[src/rtl/tmds_word_align.sv]
// tmds_word_align: rotates raw deserialised TMDS words by a bit slip that is searched
// autonomously (locking on control-token runs), with a manual slip override for debug.
module tmds_word_align #(
  parameter int WW = 10,
  parameter int SW = $clog2(WW),
  parameter logic [WW-1:0] CTL0 = 10'h354,
  parameter logic [WW-1:0] CTL1 = 10'h0ab,
  parameter logic [WW-1:0] CTL2 = 10'h154,
  parameter logic [WW-1:0] CTL3 = 10'h2ab,
  parameter int LOCK_CNT = 8,
  parameter int SEARCH_TO = 4096,
  parameter int LOSS_TO = 1 << 20
) (
  input  logic          i_clk,
  input  logic          i_reset_n,
  input  logic          i_manual,
  input  logic [SW-1:0] i_man_slip,
  input  logic [WW-1:0] i_word,
  output logic [WW-1:0] o_word,
  output logic          o_is_ctl,
  output logic [SW-1:0] o_slip,
  output logic          o_locked
);
  localparam int TMAX = (SEARCH_TO > LOSS_TO) ? SEARCH_TO : LOSS_TO;
  localparam int TW = $clog2(TMAX) + 1;
  localparam int RW = $clog2(LOCK_CNT + 1);
  localparam logic [SW-1:0] SMAX = SW'(WW - 1);

  typedef enum logic {SEARCH, LOCKED} state_t;

  state_t          r_state, w_state_nxt;
  logic [2*WW-1:0] r_hist;
  logic [WW-1:0]   w_cand, r_word;
  logic            r_is_ctl, w_match, w_hit, w_to;
  logic [SW-1:0]   r_slip, w_slip_adv, w_man_slip;
  logic [RW-1:0]   r_run, w_run_nxt;
  logic [TW-1:0]   r_tmr;

  // Low half of the history is the newest word, so a slip s pulls s bits from the older word.
  assign w_cand     = WW'(r_hist >> r_slip);
  assign w_match    = (w_cand == CTL0) || (w_cand == CTL1) || (w_cand == CTL2) || (w_cand == CTL3);
  assign w_run_nxt  = !w_match ? '0 : (r_run == RW'(LOCK_CNT)) ? r_run : r_run + 1'b1;
  assign w_hit      = w_run_nxt == RW'(LOCK_CNT);
  assign w_to       = r_tmr == ((r_state == LOCKED) ? TW'(LOSS_TO - 1) : TW'(SEARCH_TO - 1));
  assign w_slip_adv = (r_slip == SMAX) ? '0 : r_slip + 1'b1;
  assign w_man_slip = (i_man_slip > SMAX) ? SMAX : i_man_slip;

  always_ff @(posedge i_clk or negedge i_reset_n) begin
    if (!i_reset_n) r_state <= SEARCH;
    else            r_state <= w_state_nxt;
  end

  always_comb begin
    w_state_nxt = r_state;
    if (i_manual)  w_state_nxt = SEARCH;
    else if (w_hit) w_state_nxt = LOCKED;
    else if (w_to)  w_state_nxt = SEARCH;
  end

  always_comb begin
    o_locked = (r_state == LOCKED);
  end

  // A completed token run outranks a timeout landing on the same cycle.
  always_ff @(posedge i_clk or negedge i_reset_n) begin
    if (!i_reset_n) begin
      r_hist   <= '0;
      r_word   <= '0;
      r_is_ctl <= 1'b0;
      r_slip   <= '0;
      r_run    <= '0;
      r_tmr    <= '0;
    end else begin
      r_hist   <= {r_hist[WW-1:0], i_word};
      r_word   <= w_cand;
      r_is_ctl <= w_match;
      if (i_manual) begin
        r_slip <= w_man_slip;
        r_run  <= '0;
        r_tmr  <= '0;
      end else if (w_hit) begin
        r_run <= w_run_nxt;
        r_tmr <= '0;
      end else if (w_to) begin
        r_slip <= w_slip_adv;
        r_run  <= '0;
        r_tmr  <= '0;
      end else begin
        r_run <= w_run_nxt;
        r_tmr <= r_tmr + 1'b1;
      end
    end
  end

  assign o_word   = r_word;
  assign o_is_ctl = r_is_ctl;
  assign o_slip   = r_slip;
endmodule
[config.mk]
export PLATFORM = asap7
export DESIGN_NAME = tmds_word_align
export DESIGN_NICKNAME = d
export VERILOG_FILES = /design/src/rtl/tmds_word_align.sv
export SDC_FILE = /design/constraint.sdc
export NUM_CORES = 1
export LEC_CHECK = 0
export ABC_AREA = 0
export BUFFER_PORTS_ARGS = -buffer_cell BUFx3_ASAP7_75t_R
export CORE_MARGIN = 3
export CORE_UTILIZATION = 59
export CORNER = TC
export CTS_CLUSTER_DIAMETER = 30
export DETAILED_ROUTE_END_ITERATION = 6
export PLACE_DENSITY = 0.81
export SLEW_MARGIN = 20
export SYNTH_ARGS = -nofsm -noshare
export SYNTH_HDL_FRONTEND = slang
export SYNTH_SLANG_ARGS = --single-unit
[constraint.sdc]
# times in ps, capacitances in fF
create_clock -name i_clk -period 780 [get_ports i_clk]
set_input_delay 195 -clock i_clk [delete_from_list [all_inputs] [get_ports i_clk]]
set_output_delay 195 -clock i_clk [all_outputs]
set_load 1 [all_outputs]
Word level (Yosys, flattened, before mapping)
Cells that the tools add are included.
Storage, ports and cells
  memory bits (read-only): 0
  latch bits: 0
  memory bits (writable): 0
  output and inout bits: 16
  word-level logic and storage cells: 44
  memories: 0
  register bits after elaboration: 61
Operators by class
  add/sub/neg operators: 3
  order comparisons: 1
  div/mod/pow operators: 0
  bitwise logic cells: 0
  $mul: 0
  shifts and indexed selects: 1
  reduce and logical (&&, ||, !) cells: 6
  muxes and demuxes: 17
  eq/ne operators: 9
Operator list (count)
  $mux W21: 3
  $mux W4: 10
  $add A21 B1 Y21 const B: 1
  $eq A21 B20 Y1: 1
  $eq A10 B10 Y1 const B: 2
  $mux W20: 1
  $shr A20 B4 Y10: 1
  $eq A4 B4 Y1 const B: 3
  $eq A10 B8 Y1 const B: 1
  $eq A10 B9 Y1 const B: 1
  $add A4 B1 Y4 const B: 2
  $gt A4 B4 Y1 const B: 1
  $logic_or A1 B1 Y1: 3
  $mux W1: 3
  $reduce_bool A3 Y1: 1
  $ne A2 B2 Y1 const B: 1
  $reduce_and A2 Y1: 1
  $reduce_bool A2 Y1: 1

Longest topological paths before layout
Gate-level depths: netlist of the first run.
  depth after elaboration: 9
  gate-level depth with buffers: 12
  mapped depth without buffers: 9

Worst setup path before layout of the first run
No wires, ideal clock.
  kind: register to register
  from: register r_tmr[0]
  to: register r_slip[2] (netlist: o_slip[2])
  required time: 757.9 ps
  setup time: 22.1 ps
  stages on the path, launching flop included: 10
  slack: 307.6 ps
  buffers on the path: 0
  data arrival time: 450.3 ps
  clock period less this slack: 472.4 ps
  path through: DFFASRHQNx1 OR5x1 OR5x1 OR5x1 OR5x1 NOR2x1 AND3x2 OR3x1 AND4x1 AO221x1
Between the ends
  cells in the longest elaborated chain, start to end: 3
RTL lines
  start, declared: line 37  | logic [TW-1:0] r_tmr;
  start signal, assigned: line 90  | r_tmr <= r_tmr + 1'b1;
  $eq A21 B20 Y1: line 44  | assign w_to = r_tmr == ((r_state == LOCKED) ? TW'(LOSS_TO - 1) : TW'(SEARCH_TO - 1));
  $reduce_bool A2 Y1 (no line)
  $reduce_and A2 Y1 (no line)
  end signal, assigned: line 78  | r_slip <= w_man_slip;
  end signal, assigned: line 85  | r_slip <= w_slip_adv;
  end, declared: line 35  | logic [SW-1:0] r_slip, w_slip_adv, w_man_slip;
Every way passes these cells.
A chain may end at the register's enable or synchronous reset.

Worst setup path in the final report of the first run
  from: register r_slip[1] (netlist: o_slip[1])
  to: register r_tmr[8]
Between the ends
  cells in the longest elaborated chain, start to end: 9
  elaborated cells on any way between the ends: 12
RTL lines
  $shr A20 B4 Y10 (*): line 40  | assign w_cand = WW'(r_hist >> r_slip);
  $eq A10 B10 Y1 or $eq A10 B8 Y1 (tied branches): line 41  | assign w_match = (w_cand == CTL0) || (w_cand == CTL1) || (w_cand == CTL2) || (w_cand == CTL3);
  $logic_or A1 B1 Y1 (2 in series): line 41
  $logic_or A1 B1 Y1 (*): line 41
  $mux W4 (*): line 42  | assign w_run_nxt = !w_match ? '0 : (r_run == RW'(LOCK_CNT)) ? r_run : r_run + 1'b1;
  $eq A4 B4 Y1 (*): line 43  | assign w_hit = w_run_nxt == RW'(LOCK_CNT);
  $mux W21 (*): line 81  | end else if (w_hit) begin
  $mux W21 (*): line 77  | if (i_manual) begin
Mark *: on every way between the ends. The rest lies on a longest branch, timed or not.

==> results of run 1 <==
## placed cells by master (no fill, tap or decap), types with 2 or more instances in the layout
cell,instances
AND2x2,13
AND3x1,22
AND4x1,5
AND5x1,4
AO21x1,12
AO221x1,4
AO32x1,2
AOI211x1,2
AOI21x1,2
BUFx10,2
BUFx2,9
BUFx3,34
DFFASRHQNx1,61
INVx1,45
INVx6,2
NAND2x1,40
NAND3x1,2
NOR2x1,3
OA211x2,42
OA21x2,15
OA33x2,6
OAI21x1,5
OR2x2,9
OR3x1,23
OR5x1,4
TIEHIx1,61
XNOR2x2,2
XOR2x2,4
## cell usage after synthesis (4+ instances only)
cell	count	area, sq um
AND2x2	13	1.14
AND3x1	22	1.92
AND4x1	5	0.510
AND5x1	4	0.467
AO21x1	12	1.05
AO221x1	4	0.583
BUFx2	19	1.39
DFFASRHQNx1	61	23.1
INVx1	45	1.97
NAND2x1	40	3.50
OA211x2	42	4.90
OA21x2	15	1.53
OA33x2	6	0.875
OAI21x1	5	0.583
OR2x2	9	0.787
OR3x1	23	2.01
OR5x1	4	0.467
XOR2x2	4	0.642
## kinds of logic after synthesis
logic type	after synthesis	share of synthesized area
AOI/OAI and AO/OA	92	0.214
buffers and inverters	65	0.0686
xor gates and xnor gates	6	0.0192
other	1	0.000872
and+or+nand+nor	128	0.237
DFF	61	0.461
## per-stage QoR
stage	setup slack, ps	hold slack, ps	cell area [sq um]	instances
3_5_place_dp	208	53.6	56.2	493
4_1_cts	202	52.2	57.8	509
2_1_floorplan	308	51.7	52.8	413
5_1_grt	177	54.6	57.8	509
3_3_place_gp	216	52.8	56.2	493
6_report	195	52.2	57.8	509
## worst reg2reg max path, delay by kind of cell, from the launching register on
kind	cells	stage delay, ps
and+or+nand+nor	3	107
DFF	1	60
AOI/OAI and AO/OA	5	314
buffers and inverters	2	100
## final cells by class
type	instances	area, sq um
Clock buffer	11	1.06
Clock inverter	5	0.496
Fill cell	443	24.0
Inverter	45	1.97
Multi-Input combinational cell	226	23.6
Sequential cell	61	23.1
Tap cell	66	1.92
Tie cell	61	2.67
Timing Repair Buffer	34	2.97
## report_power, final
part / leakage [uW] / switching (uW) / internal [uW] / total [uW]
combinational: 0.0262 / 39.8 / 40.7 / 80.5
sequential: 0.00995 / 5.66 / 76.4 / 82.1
clock: 0.00184 / 37.7 / 26.0 / 63.6
## layer usage
layer  track usage  wire (um)  vias up
M2           0.106        336     1972
M4          0.0240        123       28
M1               -          -     1357
M6               0          0        0
M5          0.0166         29        0
M3          0.0890        420      253
M7               0          0        -
## worst min-delay path by stage
| stage | startpoint | to | slack, ps |
|---|---|---|---|
| finish | r_hist[0]$_DFF_PN0_ | r_hist[10]$_DFF_PN0_ | 52 |
| global route | r_hist[0]$_DFF_PN0_ | r_hist[10]$_DFF_PN0_ | 55 |
| CTS | r_hist[0]$_DFF_PN0_ | r_hist[10]$_DFF_PN0_ | 52 |
| detailed placement | r_hist[0]$_DFF_PN0_ | r_hist[10]$_DFF_PN0_ | 54 |
| global placement | r_hist[0]$_DFF_PN0_ | r_hist[10]$_DFF_PN0_ | 53 |
| floorplan | r_hist[0]$_DFF_PN0_ | r_hist[10]$_DFF_PN0_ | 52 |
## registers in the layout, indices dropped and copies added (netlist names)
register,flops
r_hist,20
o_slip,4
r_tmr,21
o_locked,1
o_is_ctl,1
r_run,4
o_word,10
==> results.md, run 1 <==
- Via count: 3,610
- Worst path bufs/invs: 2
- CP Cell Sequence: BUFx3 -> INVx1 -> OA211x2 -> OA33x2 -> NAND2x1 -> AND5x1 -> AND5x1 -> AO21x1 -> AOI21x1 -> OA211x2
- CTS tree: done
- Drt first pass iters: 4
- Largest net degree at the start of global routing: 69
- Final min period: about 600 ps
- Die area: 232 sq um
- Most frequently used flop master after synthesis: DFFASRHQNx1
- H-tree Lvls: 3
- Count of state elements after synthesis: 61
- Die X: 15.2 um
- I/O Buffers: 32
- Worst vdd ir: 1.49 mV
- Netlist cell types: 31
- CP Depth: 10
- Clock transition at the registers of the reported paths: 34 ps
- CTS Buf Count: 9
- GR Overflow Total: 0
- Clock sinks: 61
- CP startpoint kind: flop
- Leakage: between 0.03 and 0.04 uW
- All-layer global routing usage: 0.0481
- Setup tns final: 0 ps
- Status: complete, no violations
- Nets@finish: about 460
- Yosys warnings: 1
- Final clock period utilization by the worst path: 0.751
- Clock skew: about 6.5 ps
- Reg2Reg Depth: 10
- Post-CTS Resized: 0
- Slowest cell delay on critical path: about 72 ps
- Chip height: 15.2 um
- Power per Cell Area: a little under 4000 nW/um^2
- Worst min path class: flop to flop
- Reg2reg end: r_tmr[8]$_DFF_PN0_
- Rows: 33
- Register area share after synthesis: 0.461
- Tot Pwr: around 230 uW
- Hold Path Depth: 1
- Vias in the first global route: 3,181
- Clock buffer depth: 2
- GPL Wtd Cong: 0.585
- Crit-path leading delay family: compound AO/OA/AOI/OAI gates
- Crit-path max FO: 24
- Per-cell routed wire length: 1.79 um
- Ys async rst share: 1.00
- Share of cells above drive strength 1: 0.325
- Critical path arrival: 645 ps
- Ant. Diodes: 0
- Vias per inst: 7.09
- Final WL: 911 um
- Mapped Area: 50.2 sq um
- Setup crit end kind: flop
- First-pass GRT wire length: approximately 1500 um
- CP startpoint: o_slip[1]$_DFFE_PN0P_
- Synthesized area per cell: 0.142 sq um
- Count of final setup violators: 0
- Tightest Pin Transition: 192 ps
- Setup bufs post-CTS: 0
- CP endpoint: r_tmr[8]$_DFF_PN0_
- Post-route ant nets: 0
- CP Data Required Time: 839 ps
- Starting DRT DRC Count: between 100 and 150
- R2R Path Start: o_slip[1]$_DFFE_PN0P_
- RSZ-0062 raised after global routing: false
- Max Slew Vio Count: 0
- Synth Instances: 353
- Fin util: 0.706
- Remaining DRCs: 0
- I/O pin cnt: 33
- Relative slew slack: 0.399
- Starting Density: 0.613
- Root Driver: BUFx2
- Worst skew pair latency: 65 ps
- CTS Hold Bufs: 0
- Placeable Area: 81.8 sq um
- Hold Vio Cnt, Final: 0
- R2R setup slack: 195 ps
- Area Overhead vs Synth: 15.2%
- Total of max-cap violations: 0
- Crit path max-delay cell type: AOI21x1
- Detailed Place HPWL: 681 um
- CP Class: flop to flop
- FMAX: about 1700 MHz
(Power assumes the default switching activity.)
==> run 2, diff against run 1 <==
==> constraint.sdc (replaced) <==
# times in ps, capacitances in fF
create_clock -name i_clk -period 570 [get_ports i_clk]
set_input_delay 142.5 -clock i_clk [delete_from_list [all_inputs] [get_ports i_clk]]
set_output_delay 142.5 -clock i_clk [all_outputs]
set_load 1 [all_outputs]
==> results.md, run 2 (synthesized netlist as in run 1, its figures left out) <==
- Status: complete, no violations
- R2R Path Start: r_tmr[0]$_DFF_PN0_
- Sw Share: 0.359
- Count of final setup violators: 0
- Final clock period utilization by the worst path: 0.947
- Die area: approximately 230 sq um
- Post-Place Cells: 496
- Fin cells: 512
- Clock transition at the registers of the reported paths: 35 ps
- Remaining DRCs: 0
- Sw Pwr: 112 uW
- GR Overflow Total: 0
- Largest net degree at the start of global routing: 69
- All-layer global routing usage: 0.0494
- Clock skew: 6.02 ps
- Proportion of power drawn by flip-flops and latches: 0.352
- Share of cells above drive strength 1: 0.330
- Root Driver: BUFx2
- Total of max-cap violations: 0
- CTS tree: done
- Starting Density: 0.613
- CTS Buf Count: 9
- Max Slew Vio Count: 0
- Setup crit end kind: flop
- Relative slew slack: 0.364
- Setup tns final: 0 ps
- Cell area after layout: 58.1 sq um
- Final hold slack: 48.0 ps
- Setup bufs post-CTS: 0
- Chip height: 15.2 um
- I/O Buffers: 32
- Tot Pwr: between 300 and 400 uW
- Drt first pass iters: 4
- Comb pwr share: 0.368
- Tightest Pin Transition: 204 ps
- Critical path arrival: ~600 ps
- Most frequent cells in the layout: DFFASRHQNx1, TIEHIx1, INVx1
- Power per Cell Area: 5350 nW/um^2
- Placed Area: 56.5 sq um
- Max reg flops: 21
- Starting DRT DRC Count: 115
- CP Class: flop to flop
- CTS Hold Bufs: 0
- R2R setup slack: 30 ps
- Via count: about 3,600
- Vias per inst: 6.97
- Per-cell routed wire length: 1.84 um
- Nets@finish: 458
- Clock sinks: 61
- Detailed Place HPWL: 711 um
- Post-route ant nets: 0
- Worst skew pair latency: 63 ps
- CP startpoint kind: flop
- RSZ-0062 raised after global routing: false
- I/O pin cnt: 33
- Vias in the first global route: 3,225
- Placeable Area: slightly above 80 sq um
- Worst min path class: flop to flop
- Clock buffer depth: 2
- Clock power frac: 0.280
- Crit-path max FO: 21
- Final min period: 540 ps
- Area Overhead vs Synth: 15.8%
- Die X: 15.2 um
- Final WL: between 900 and 1000 um
- Leakage: 0.0385 uW
- Hold Path Sink: r_hist[11]$_DFF_PN0_
- Internal power: approximately 200 uW
- Register with the most flip-flops: r_tmr
- Hold Path Depth: 1
- CP Data Required Time: approximately 630 ps
- Ant. Diodes: 0
- Worst vdd ir: 1.86 mV
- Reg2reg end: r_tmr[8]$_DFF_PN0_
- Rows: 33
- Hold Vio Cnt, Final: 0
- FMAX: between 1500 and 2000 MHz
- GPL Wtd Cong: 0.580
- Reg2Reg Depth: 9
- H-tree Lvls: 3
- Post-CTS Resized: 0
- HP Start: r_hist[1]$_DFF_PN0_
- First-pass GRT wire length: 1510 um
-- run 2: routing by layer --
metal | share of wire | GRT usage | wire, um | up-vias
M1 | - | - | - | 1363
M2 | 0.36 | 0.107 | 342 | 1951
M3 | 0.48 | 0.0961 | 451 | 231
M4 | 0.13 | 0.0223 | 119 | 25
M5 | 0.030 | 0.0151 | 28 | 0
M6 | 0 | 0 | 0 | 0
M7 | 0 | 0 | 0 | -
-- run 2: power groups by stage --
stage,Combinational (uW),Clock [uW],Sequential (uW)
floorplan,88.8,0,113
global placement,114,0,112
detailed placement,115,0,113
CTS,115,87.7,110
global route,121,91.7,110
finish,114,87.1,109
-- run 2: worst max path at each step --
| stage | from | end | slack [ps] | cells after the start |
|---|---|---|---|---|
| CTS | r_tmr[0]$_DFF_PN0_ | r_tmr[8]$_DFF_PN0_ | 32 | 9 |
| finish | r_tmr[0]$_DFF_PN0_ | r_tmr[8]$_DFF_PN0_ | 30 | 9 |
| global placement | r_tmr[0]$_DFF_PN0_ | r_tmr[8]$_DFF_PN0_ | 50 | 9 |
| global route | r_tmr[0]$_DFF_PN0_ | r_tmr[8]$_DFF_PN0_ | 11 | 9 |
| detailed placement | r_tmr[0]$_DFF_PN0_ | r_tmr[8]$_DFF_PN0_ | 41 | 9 |
| floorplan | r_tmr[0]$_DFF_PN0_ | o_slip[2]$_DFFE_PN0P_ | 98 | 9 |
-- run 2: through the flow --
stage	utilization	worst slack, ps
2_1_floorplan	-	97.6
3_3_place_gp	0.691	49.6
3_5_place_dp	0.691	40.9
4_1_cts	0.710	32.2
5_1_grt	0.710	11.1
6_report	0.710	29.9
-- run 2: cell type report --
type / instances / area, sq um
Clock buffer: 12 / 1.21
Timing Repair Buffer: 37 / 3.30
Inverter: 45 / 1.97
Sequential cell: 61 / 23.1
Clock inverter: 4 / 0.350
Tie cell: 61 / 2.67
Tap cell: 66 / 1.92
Fill cell: 438 / 23.7
Multi-Input combinational cell: 226 / 23.6
-- run 2: worst max-delay path: stages, from the launching register on --
cell and delay (ps):
DFFASRHQNx1 81, OR5x1 67, OR5x1 64, OR5x1 66, OR5x1 63, NOR2x1 20, AND3x2 37, OR3x1 24
AOI21x1 41, OA211x2 64
==> run 3, diff against run 2 <==
--- a/config.mk
+++ b/config.mk
@@ -13,6 +13,7 @@
 export CTS_CLUSTER_DIAMETER = 30
 export DETAILED_ROUTE_END_ITERATION = 6
 export PLACE_DENSITY = 0.81
+export REMOVE_ABC_BUFFERS = 1
 export SLEW_MARGIN = 20
 export SYNTH_ARGS = -nofsm -noshare
 export SYNTH_HDL_FRONTEND = slang
==> results.md, run 3 (synthesized netlist as in run 1, its figures left out) <==
- Vias per inst: ~7
- FMAX: 1810 MHz
- Worst min path class: flop to flop
- Clock skew: 6.99 ps
- Max Slew Vio Count: 0
- Worst vdd ir: 1.62 mV
- Worst skew pair latency: 65 ps
- RSZ-0062 raised after global routing: false
- Most frequent cells in the layout: DFFASRHQNx1, TIEHIx1, INVx1
- Total of max-cap violations: 0
- I/O pin cnt: 33
- Starting Density: 0.613
- Chip height: 15.2 um
- Count of final setup violators: 0
- Fillers: 423
- CP Class: flop to flop
- Per-cell routed wire length: 1.84 um
- CP startpoint kind: flop
- Final clock period utilization by the worst path: 0.968
- Share of cells above drive strength 1: 0.328
- CTS tree: done
- Final hold slack: roughly 48 ps
- M2 wire length: 352 um
- Die X: around 15 um
- Power per Cell Area: 5390 nW/um^2
- Crit-path max FO: 68
- Clock transition at the registers of the reported paths: 32 ps
- I/O Buffers: 32
- CTS Buf Count: 9
- Nets@finish: about 460
- Ant. Diodes: 0
- Root Driver: BUFx2
- Largest net degree at the start of global routing: 69
- First-pass GRT wire length: 1490 um
- All-layer global routing usage: 0.0491
- Max reg flops: 21
- Worst setup margin: 18.2 ps
- Tightest Pin Transition: 188 ps
- Die area: 232 sq um
- Post-CTS Resized: 0
- Setup bufs post-CTS: 0
- Status: complete, no violations
- Clock sinks: 61
- CTS Hold Bufs: 0
- Relative slew slack: 0.412
- GR Overflow Total: 0
- Setup slack at placement: 35.2 ps
- Rows: 33
- Clock buffer depth: 2
- Register with the most flip-flops: r_tmr
- Via count: 3,639
- Critical path arrival: about 610 ps
- Starting DRT DRC Count: roughly 180
- Area Overhead vs Synth: 15.7%
- Setup tns final: 0 ps
- Setup crit end kind: flop
- Post-route ant nets: 0
- GPL Wtd Cong: 0.604
- Detailed Place HPWL: ~700 um
- Leakage: 0.0383 uW
- Fin util: 0.709
- Top sig layer: M5
- Hold Vio Cnt, Final: 0
- Drt first pass iters: 4
- Tot Pwr: 313 uW
- M4 WL: 120 um
- Remaining DRCs: 0
- Placeable Area: approximately 82 sq um
- CP Data Required Time: 628 ps
- Final min period: 552 ps
- Final WL: 942 um
- H-tree Lvls: 3
- Vias in the first global route: around 3,100
- M3 WL post-DR: ~440 um
run 3: cell types whose count changed in the layout (fill, tap and decap cells not counted):
| cell | before | now |
|---|---|---|
| BUFx10 | 1 | 2 |
| BUFx3 | 36 | 35 |
| INVx4 | 2 | 1 |
| BUFx8 | 2 | 1 |
| INVx3 | 1 | 2 |
run 3: layout make-up:
class,instances,area (sq um),share of cell area
flip-flops and latches,61,23.1,0.398
inverters,45,1.97,0.0339
well taps,66,1.92,0.0332
clock buffers,12,1.24,0.0214
clock inverters,4,0.335,0.00578
multi-input cells,226,23.6,0.406
repair buffers,36,3.21,0.0553
tie cells,61,2.67,0.0460
run 3: power by group:
part / leakage, uW / internal, uW / total, uW / switching [uW]
Combinational: 0.0265 / 56.6 / 115 / 58.4
Sequential: 0.00995 / 105 / 110 / 5.07
Clock: 0.00185 / 39.5 / 88.1 / 48.6
run 3: critical path: stages, from the launching register on:
cell and delay (ps):
DFFASRHQNx1 66, BUFx6f 34, NAND2x1 39, OA211x2 35
OA33x2 27, OA211x2 32, AND5x1 42, AND5x1 42
AO21x1 54, AOI21x1 74, OA211x2 68
run 3: worst paths after layout:
kind	start	end	slack (ps)	depth (start not counted)
min in group asynchronous	i_reset_n	o_word[4]$_DFF_PN0_	101	1
min reg2reg	r_hist[2]$_DFF_PN0_	r_hist[12]$_DFF_PN0_	48	1
min	r_hist[2]$_DFF_PN0_	r_hist[12]$_DFF_PN0_	48	1
max	o_slip[0]$_DFFE_PN0P_	r_tmr[8]$_DFF_PN0_	18	10
max in group asynchronous	i_reset_n	r_tmr[11]$_DFF_PN0_	419	1
max reg2reg	o_slip[0]$_DFFE_PN0P_	r_tmr[8]$_DFF_PN0_	18	10
run 3: per-stage QoR:
step,std cells,instance area [sq um]
after CTS,511,58.0
final,511,58.0
after detailed placement,495,56.5
after global placement,495,56.5
after global routing,511,58.0
after floorplan,393,51.3
run 3: layer usage:
metal | vias up | GRT usage
M1 | 1361 | -
M2 | 1981 | 0.115
M3 | 269 | 0.0890
M4 | 28 | 0.0211
M5 | 0 | 0.0157
M6 | 0 | 0
M7 | - | 0
